[config.mk]
export PLATFORM = ihp-sg13g2
export DESIGN_NAME = atomic_counter_reader
export DESIGN_NICKNAME = d
export VERILOG_FILES = /design/src/rtl/atomic_counter_reader.sv
export SDC_FILE = /design/constraint.sdc
export NUM_CORES = 1
export LEC_CHECK = 0
export BUFFER_PORTS_ARGS = -buffer_cell sg13g2_buf_2
export CAP_MARGIN = 20
export CELL_PAD_IN_SITES_DETAIL_PLACEMENT = 0
export CELL_PAD_IN_SITES_GLOBAL_PLACEMENT = 1
export CORE_UTILIZATION = 43
export DETAILED_ROUTE_END_ITERATION = 16
export GPL_TIMING_DRIVEN = 1
export PLACE_DENSITY = 0.78
export SLEW_MARGIN = 20
export SYNTH_ARGS = -nofsm -noshare
export SYNTH_HDL_FRONTEND = slang
export SYNTH_SLANG_ARGS = --single-unit
[constraint.sdc]
create_clock -name clk -period 2.25 [get_ports clk]
set_input_delay 0.45 -clock clk [delete_from_list [all_inputs] [get_ports clk]]
set_output_delay 0.45 -clock clk [all_outputs]
set_load 0.01 [all_outputs]
[src/rtl/atomic_counter_reader.sv]
// Initiator for a 64-bit atomic counter: atomic low-word read, then high word.
// Define ATOMIC_READER_MONO_CHECK_EN to add the sticky mono_err_o regression flag.
module atomic_counter_reader #(
  parameter int TIMEOUT_CYCLES = 15
) (
`ifdef ATOMIC_READER_MONO_CHECK_EN
  output logic        mono_err_o,
`endif
  input  logic        clk,
  input  logic        reset,
  input  logic        rd_start_i,
  output logic        rd_busy_o,
  output logic        rd_valid_o,
  input  logic        rd_ready_i,
  output logic [63:0] rd_value_o,
  output logic        err_o,
  output logic        req_o,
  output logic        atomic_o,
  input  logic        ack_i,
  input  logic [31:0] count_i
);

  localparam int TCNT_W = $clog2(TIMEOUT_CYCLES + 1);
  localparam logic [TCNT_W-1:0] TLAST = TCNT_W'(TIMEOUT_CYCLES - 1);

  typedef enum logic [2:0] {
    IDLE,
    REQ_LO,
    WAIT_LO,
    REQ_HI,
    WAIT_HI,
    DONE
  } state_t;

  state_t            state_q;
  logic [TCNT_W-1:0] tcnt_q;
  logic [63:0]       value_q;
  logic              req_q;
  logic              atomic_q;
  logic              valid_q;
  logic              busy_q;
  logic              err_q;
`ifdef ATOMIC_READER_MONO_CHECK_EN
  logic [63:0]       last_q;
  logic              mono_q;
`endif

  always_ff @(posedge clk or posedge reset) begin
    if (reset) begin
      state_q  <= IDLE;
      tcnt_q   <= '0;
      value_q  <= '0;
      req_q    <= 1'b0;
      atomic_q <= 1'b0;
      valid_q  <= 1'b0;
      busy_q   <= 1'b0;
      err_q    <= 1'b0;
`ifdef ATOMIC_READER_MONO_CHECK_EN
      last_q   <= '0;
      mono_q   <= 1'b0;
`endif
    end else begin
      req_q    <= 1'b0;
      atomic_q <= 1'b0;
      err_q    <= 1'b0;
      unique case (state_q)
        IDLE: begin
          if (rd_start_i) begin
            state_q  <= REQ_LO;
            req_q    <= 1'b1;
            atomic_q <= 1'b1;
            busy_q   <= 1'b1;
          end
        end
        REQ_LO: begin
          state_q <= WAIT_LO;
          tcnt_q  <= '0;
        end
        WAIT_LO: begin
          // ack beats a timeout landing on the same edge
          if (ack_i) begin
            value_q[31:0] <= count_i;
            state_q       <= REQ_HI;
            req_q         <= 1'b1;
          end else if (tcnt_q == TLAST) begin
            state_q <= IDLE;
            busy_q  <= 1'b0;
            err_q   <= 1'b1;
          end else begin
            tcnt_q <= tcnt_q + TCNT_W'(1);
          end
        end
        REQ_HI: begin
          state_q <= WAIT_HI;
          tcnt_q  <= '0;
        end
        WAIT_HI: begin
          if (ack_i) begin
            value_q[63:32] <= count_i;
            state_q        <= DONE;
            valid_q        <= 1'b1;
`ifdef ATOMIC_READER_MONO_CHECK_EN
            if ({count_i, value_q[31:0]} < last_q)
              mono_q <= 1'b1;
`endif
          end else if (tcnt_q == TLAST) begin
            state_q <= IDLE;
            busy_q  <= 1'b0;
            err_q   <= 1'b1;
          end else begin
            tcnt_q <= tcnt_q + TCNT_W'(1);
          end
        end
        DONE: begin
          if (rd_ready_i) begin
            state_q <= IDLE;
            valid_q <= 1'b0;
            busy_q  <= 1'b0;
`ifdef ATOMIC_READER_MONO_CHECK_EN
            last_q  <= value_q;
`endif
          end
        end
        default: begin
          state_q <= IDLE;
          busy_q  <= 1'b0;
          valid_q <= 1'b0;
        end
      endcase
    end
  end

  assign rd_busy_o  = busy_q;
  assign rd_valid_o = valid_q;
  assign rd_value_o = value_q;
  assign err_o      = err_q;
  assign req_o      = req_q;
  assign atomic_o   = atomic_q;
`ifdef ATOMIC_READER_MONO_CHECK_EN
  assign mono_err_o = mono_q;
`endif

endmodule

==> impl_metrics.json, run 1 <==
{
  "status": "finished with violations",
  "violations": "fanout limit",
  "remaining_drc_errors": 0,
  "netlist.area_leader.share_pct": 64.0,
  "ys_seq_area_share_pct": 64.0,
  "antenna_cells": 0,
  "r2r_cells": 7,
  "reg2reg_from": "state_q[1]",
  "cts_sinks": 76,
  "slew_violations": 0,
  "synth.distinct_cells": 25,
  "fillers": 708,
  "ir_drop_uv": 7300,
  "grt_pass1_vias": 2416,
  "drt-pass1-iter-count": 4,
  "finClkSkew_ns": 0.00364,
  "timing.final.crit_period_ns": 1.50,
  "detail_route.wl_per_cell_um": 29.4,
  "syn_area_per_cell_um2": 25.5,
  "ys.flop_type": "dfrbpq_1",
  "nets": 401,
  "finalHoldViolations": 0,
  "rr_endpoint": "rd_value_o[39]",
  "ys.warnings.count": 1,
  "power_density_mw_per_mm2": 726,
  "reg2reg_slack_ns": 0.75,
  "grt_pass1_wl_um": 16900,
  "slew_headroom_pct": 83.8,
  "ys_ff_latch": 76,
  "drtIter0Drc": 69,
  "cts_buffer_depth": 2,
  "wl_um": 10800,
  "cap_violations": 0,
  "grt_max_degree": 17,
  "fmaxAchievable_ghz": 0.666,
  "drive_gt1_share_pct": 36.1,
  "syn_inst": 228,
  "crit_path_start_kind": "flip-flop",
  "worst_slew_pin_slew_ns": 0.407,
  "critPathRequiredTime_ns": 2.46,
  "rsz0062_at_grt": "false",
  "cts_tree": "done",
  "area_growth_syn_to_layout_pct": 23.1,
  "setup_viol": 0,
  "antenna_found_initial": 0,
  "ios": 106,
  "endpoint_kind": "flip-flop",
  "finalSetupTns_ns": 0,
  "yosys-top-cells-area": "dfrbpq_1 (64%), mux2_1 (21%), buf_8 (3.2%), o21ai_1 (1.7%), a21oi_1 (1.2%)",
  "die_w_um": 151,
  "netlist_area_mm2": 0.00582,
  "postRouteAntennaNets": 0,
  "power_uw": 5190,
  "p_leak_uw": 0.422,
  "core-area_mm2": 0.0131,
  "fin_crit_sh_pct": 66.7,
  "cts_resized": 0,
  "port_buffers": 105,
  "clk_latency_ns": 0.33,
  "hold_buffers": 0,
  "vias": 2124,
  "hold_depth": 1,
  "dp_hpwl_um": 8500,
  "synth_common_cells": "dfrbpq_1 (76), mux2_1 (67), o21ai_1 (11)",
  "yosys.area.top_type": "dfrbpq_1",
  "drv_fanout": 1,
  "critPathKind": "flip-flop to flip-flop",
  "track_usage_pct": 6.59,
  "die-height_um": 151,
  "taps": 0,
  "post_cts.repair.setup_buffers": 0,
  "hp-class": "flip-flop to flip-flop",
  "worstSetupStartpoint": "state_q[1]",
  "start_util_pct": 44.3,
  "vias_per_cell": 5.80,
  "routabilityCongestion": 0.571,
  "cp_max_fo": 8,
  "cts_buffers": 17,
  "yosysMostFrequentCell": "dfrbpq_1",
  "dieArea_mm2": 0.0229,
  "cp.arrival_ns": 1.71,
  "cts.htree.levels": 4,
  "cts.reportedPaths.clkPinSlew_ns": 0.03,
  "crit_end": "rd_value_o[39]",
  "clockRootBuffer": "buf_4",
  "core.rowCount": 30,
  "gr-total-overflow": 0,
  "syn-num-nets": 265
}
==> layout by cell type, fill, tap and decap left out, types with 2 or more instances in the layout <==
cell	netlist	final
a21o_1	4	4
a21oi_1	8	8
a22oi_1	3	3
and2_1	2	2
buf_1	3	20
buf_2	1	108
buf_4	1	2
buf_8	8	17
dfrbpq_1	76	76
inv_1	4	8
inv_2	2	2
mux2_1	67	67
nand2_1	9	9
nand2b_1	4	4
nand3_1	6	6
nand4_1	2	2
nor2_1	8	8
nor2_2	2	2
nor3_1	2	2
o21ai_1	11	11
==> flip-flops by register name, indices dropped and copies added, names as in the netlist <==
register	count
tcnt_q	4
rd_value_o	64
state_q	3
req_o	1
err_o	1
rd_busy_o	1
atomic_o	1
rd_valid_o	1
==> per-stage QoR <==
step           setup slack, ns  instances  util, %  area (µm²)  hold slack, ns
4_1_cts                  0.722        366     54.6        7160           0.303
3_3_place_gp             0.707        345     51.4        6750           0.308
6_report                 0.748        366     54.6        7160           0.315
2_1_floorplan            0.271        228        -        5820           0.287
5_1_grt                  0.592        366     54.6        7160           0.287
3_5_place_dp             0.673        345     51.4        6750           0.309
==> area by class of cell <==
class / instances / area (µm²) / share of cell area (%)
multi-input combinational: 133 / 1820 / 25.5
clock buffer: 17 / 392 / 5.47
inverter: 6 / 36.3 / 0.507
timing repair buffer: 130 / 1160 / 16.2
sequential: 76 / 3720 / 52.0
clock inverter: 4 / 21.8 / 0.304
==> cells by family after synthesis <==
family / Yosys count / share of synthesized area (%)
buffers and inverters: 19 / 4.65
AND/OR/NAND/NOR: 39 / 5.80
AO/OA/AOI/OAI: 26 / 4.40
multiplexers: 67 / 20.9
flip-flops: 76 / 64.0
XOR/XNOR: 1 / 0.250
==> layer usage <==
metal   GRT usage (%)  vias up  wire length [µm]
Metal5              0        -                 5
Metal4              0        3                48
Metal3           11.5       13              5330
Metal2           15.2      977              5390
Metal1              -     1131                 -
==> how the worst min path moves through the flow <==
stage                   startpoint  slack [ns]             end
global placement         tcnt_q[2]        0.31       tcnt_q[2]
global route           count_i[14]        0.29  rd_value_o[46]
floorplan                tcnt_q[2]        0.29       tcnt_q[2]
CTS                     count_i[1]        0.30  rd_value_o[33]
finish              rd_value_o[49]        0.31  rd_value_o[49]
detailed placement  rd_value_o[41]        0.31  rd_value_o[41]
==> where the power goes <==
| part | switching (µW) | internal, µW |
|---|---|---|
| Clock | 347 | 540 |
| Combinational | 592 | 768 |
| Sequential | 243 | 2700 |
| Total | 1180 | 4010 |
==> worst max-delay path: stages (launching register included) <==
cell      delay (ns)
dfrbpq_1        0.23
buf_1           0.15
inv_2           0.10
nand2_2         0.12
nor2_2          0.20
buf_8           0.14
buf_1           0.21
mux2_1          0.21
Note: power is estimated with default switching activity, not from simulation.
==> run 2, diff against run 1 <==
- ABC_AREA: default -> 1
- CORE_UTILIZATION: 43 -> 41
- clock period: 2.25 -> 1.55 ns (I/O delays scaled with it)
==> run 2 against run 1 <==
Compared with the run above: the flow still finishes with violations (fanout limit); count of clock-buffer cells in the layout did not move; setup slack got worse by 0.41 ns; via count rose by 17%; sequential share of layout area fell by 0.14 points; sequential power rose by 45%; hold slack got worse by 0.16 ns; first-iteration DRC count rose by 28%; largest power group unchanged; highest routed layer is now Metal4.
==> impl_metrics.json, run 2 <==
{
  "finalHoldViolations": 0,
  "critPathKind": "flip-flop to flip-flop",
  "yosysMostFrequentCell": "dfrbpq_1",
  "grt_max_degree": 17,
  "vias": 2494,
  "area_growth_syn_to_layout_pct": 23.8,
  "antenna_found_initial": 0,
  "drive_gt1_share_pct": 28.5,
  "yosys.area.top_type": "dfrbpq_1",
  "finClkSkew_ns": 0.00631,
  "synth_mux_area_share_pct": 0,
  "core.rowCount": 31,
  "endpoint_kind": "flip-flop",
  "track_usage_pct": 6.36,
  "synth_xor_area_share_pct": 0.250,
  "routabilityCongestion": 0.532,
  "antenna_cells": 0,
  "ir_drop_uv": 33300,
  "grt_pass1_vias": 2683,
  "crit_path_start_kind": "flip-flop",
  "cts.htree.levels": 4,
  "whs_endpoint": "atomic_o",
  "hp-class": "primary input to flip-flop",
  "cts.reportedPaths.clkPinSlew_ns": 0.03,
  "port_buffers": 105,
  "cpPeakStageDelay_ns": 0.22,
  "remaining_drc_errors": 0,
  "dieArea_mm2": 0.0237,
  "cts_sinks": 76,
  "reg2reg_from": "state_q[0]",
  "die_w_um": 154,
  "drv_fanout": 1,
  "hold_buffers": 0,
  "wl_um": 10800,
  "slew_violations": 0,
  "dp_hpwl_um": 8640,
  "violations": "fanout limit",
  "core-area_mm2": 0.0139,
  "syn_area_per_cell_um2": 17.9,
  "netlist.area_leader.share_pct": 64.2,
  "detail_route.wl_per_cell_um": 22.9,
  "drtIter0Drc": 88,
  "cts_resized": 0,
  "fmaxAchievable_ghz": 0.825,
  "power_density_mw_per_mm2": 1030,
  "cts_buffers": 17,
  "cap_violations": 0,
  "start_util_pct": 41.8,
  "cp_max_fo": 8,
  "rsz0062_at_grt": "false",
  "netlist_area_mm2": 0.00580,
  "largest_reg_flops": 64,
  "hold_depth": 3,
  "grt_pass1_wl_um": 16700,
  "synth_common_cells": "dfrbpq_1 (76), nand2_1 (54), inv_1 (45)",
  "min_from": "rd_start_i",
  "ios": 106,
  "cp_common_cell": "buf_1",
  "die-height_um": 154,
  "yosys-top-cells-area": "dfrbpq_1 (64%), nand2_1 (6.8%), a21oi_1 (5.6%), o21ai_1 (5.3%), nor2_1 (4.9%)",
  "reg2reg_slack_ns": 0.34,
  "finalSetupTns_ns": 0,
  "drt-pass1-iter-count": 4,
  "wl_metal2_um": 5830,
  "cp.arrival_ns": 1.41,
  "ys_seq_area_share_pct": 64.2,
  "rr_endpoint": "rd_value_o[35]",
  "dpl_cell_area_mm2": 0.00677,
  "ys_ff_latch": 76,
  "cts_tree": "done",
  "syn-num-nets": 361,
  "clk_latency_ns": 0.34,
  "synthSimpleGateAreaFrac_pct": 15.0,
  "cp_top_family": "buffers and inverters",
  "multi_input_area_mm2": 0.00154,
  "fin_area_mm2": 0.00718,
  "synth.distinct_cells": 18,
  "nets": 506,
  "clockRootBuffer": "buf_4",
  "fin_crit_sh_pct": 78.2,
  "r2r_cells": 8,
  "postRouteAntennaNets": 0,
  "critPathRequiredTime_ns": 1.75,
  "critPathBufInv": 3,
  "p_leak_uw": 0.462,
  "post_cts.repair.setup_buffers": 0,
  "setup_viol": 0,
  "ys.flop_type": "dfrbpq_1",
  "taps": 0,
  "final_cell_mix": "buf_2 (109), dfrbpq_1 (76), nand2_1 (54)",
  "ys.warnings.count": 1,
  "synth_comb_area_leader": "simple AND/OR/NAND/NOR gates",
  "route.metal4.wl_um": 37,
  "critical_path_depth": 8,
  "cts_buffer_depth": 2,
  "syn_inst": 324,
  "timing.final.crit_period_ns": 1.21,
  "layout_commonest_cell": "buf_2",
  "fillers": 796,
  "slew_headroom_pct": 90.6,
  "regArea_mm2": 0.00372,
  "status": "finished with violations",
  "worst_slew_pin_slew_ns": 0.236,
  "wl_metal3_um": 4930,
  "vias_per_cell": 5.30,
  "gr-total-overflow": 0,
  "synth_compound_area_share_pct": 11.2,
  "crit_slowest_cell": "dfrbpq_1",
  "crit_chain": "inv_2 > nor2_2 > nand3_1 > nand4_1 > buf_1 > buf_1 > nand2_1 > o21ai_1"
}
==> run 2: final cells by class <==
| class | count | area share [%] |
|---|---|---|
| flip-flops and latches | 76 | 51.9 |
| multi-input cells | 186 | 21.4 |
| repair buffers | 141 | 17.3 |
| clock buffers | 17 | 5.46 |
| inverters | 47 | 3.64 |
| clock inverters | 4 | 0.303 |
==> run 2: routing by layer <==
metal / GRT usage, % / share of wire (%) / vias to the layer above
Metal2: 15.3 / 54 / 1108
Metal3: 10.6 / 46 / 10
Metal5: 0 / 0 / -
Metal1: - / - / 1376
Metal4: 0 / 0.34 / 0
==> run 2: per-stage QoR <==
step | setup WS [ns] | std cells | util, % | hold slack [ns] | power [µW]
2_1_floorplan | 0.371 | 324 | - | 0.276 | 5250
4_1_cts | 0.330 | 471 | 51.7 | 0.138 | 7460
3_3_place_gp | 0.269 | 450 | 48.7 | 0.276 | 6110
3_5_place_dp | 0.246 | 450 | 48.7 | 0.280 | 6160
6_report | 0.338 | 471 | 51.7 | 0.155 | 7380
5_1_grt | 0.226 | 471 | 51.7 | 0.119 | 7800
==> run 2: worst min-delay path, stage by stage <==
cell,delay (ns)
buf_2,0.06
inv_1,0.04
nor2_1,0.04
==> run 2: logic make-up (layout without fill, tap and decap cells) <==
| kind of cell | Yosys count | count (layout) |
|---|---|---|
| flops | 76 | 76 |
| compound gates | 71 | 71 |
| simple gates | 114 | 114 |
| xor+xnor | 1 | 1 |
| buf+inv | 62 | 209 |
==> run 2: how the worst max path moves through the flow <==
| stage | startpoint | to | slack, ns |
|---|---|---|---|
| after floorplan | reset | atomic_o | 0.37 |
| after global placement | rd_ready_i | rd_value_o[32] | 0.27 |
| after detailed placement | rd_ready_i | rd_value_o[43] | 0.25 |
| after CTS | state_q[0] | rd_value_o[35] | 0.33 |
| after global routing | state_q[0] | rd_value_o[43] | 0.23 |
| final | state_q[0] | rd_value_o[35] | 0.34 |
==> run 2: where the power goes <==
part	internal, µW	switching [µW]
clock network	785	502
logic	837	975
registers	3940	335
total	5570	1810
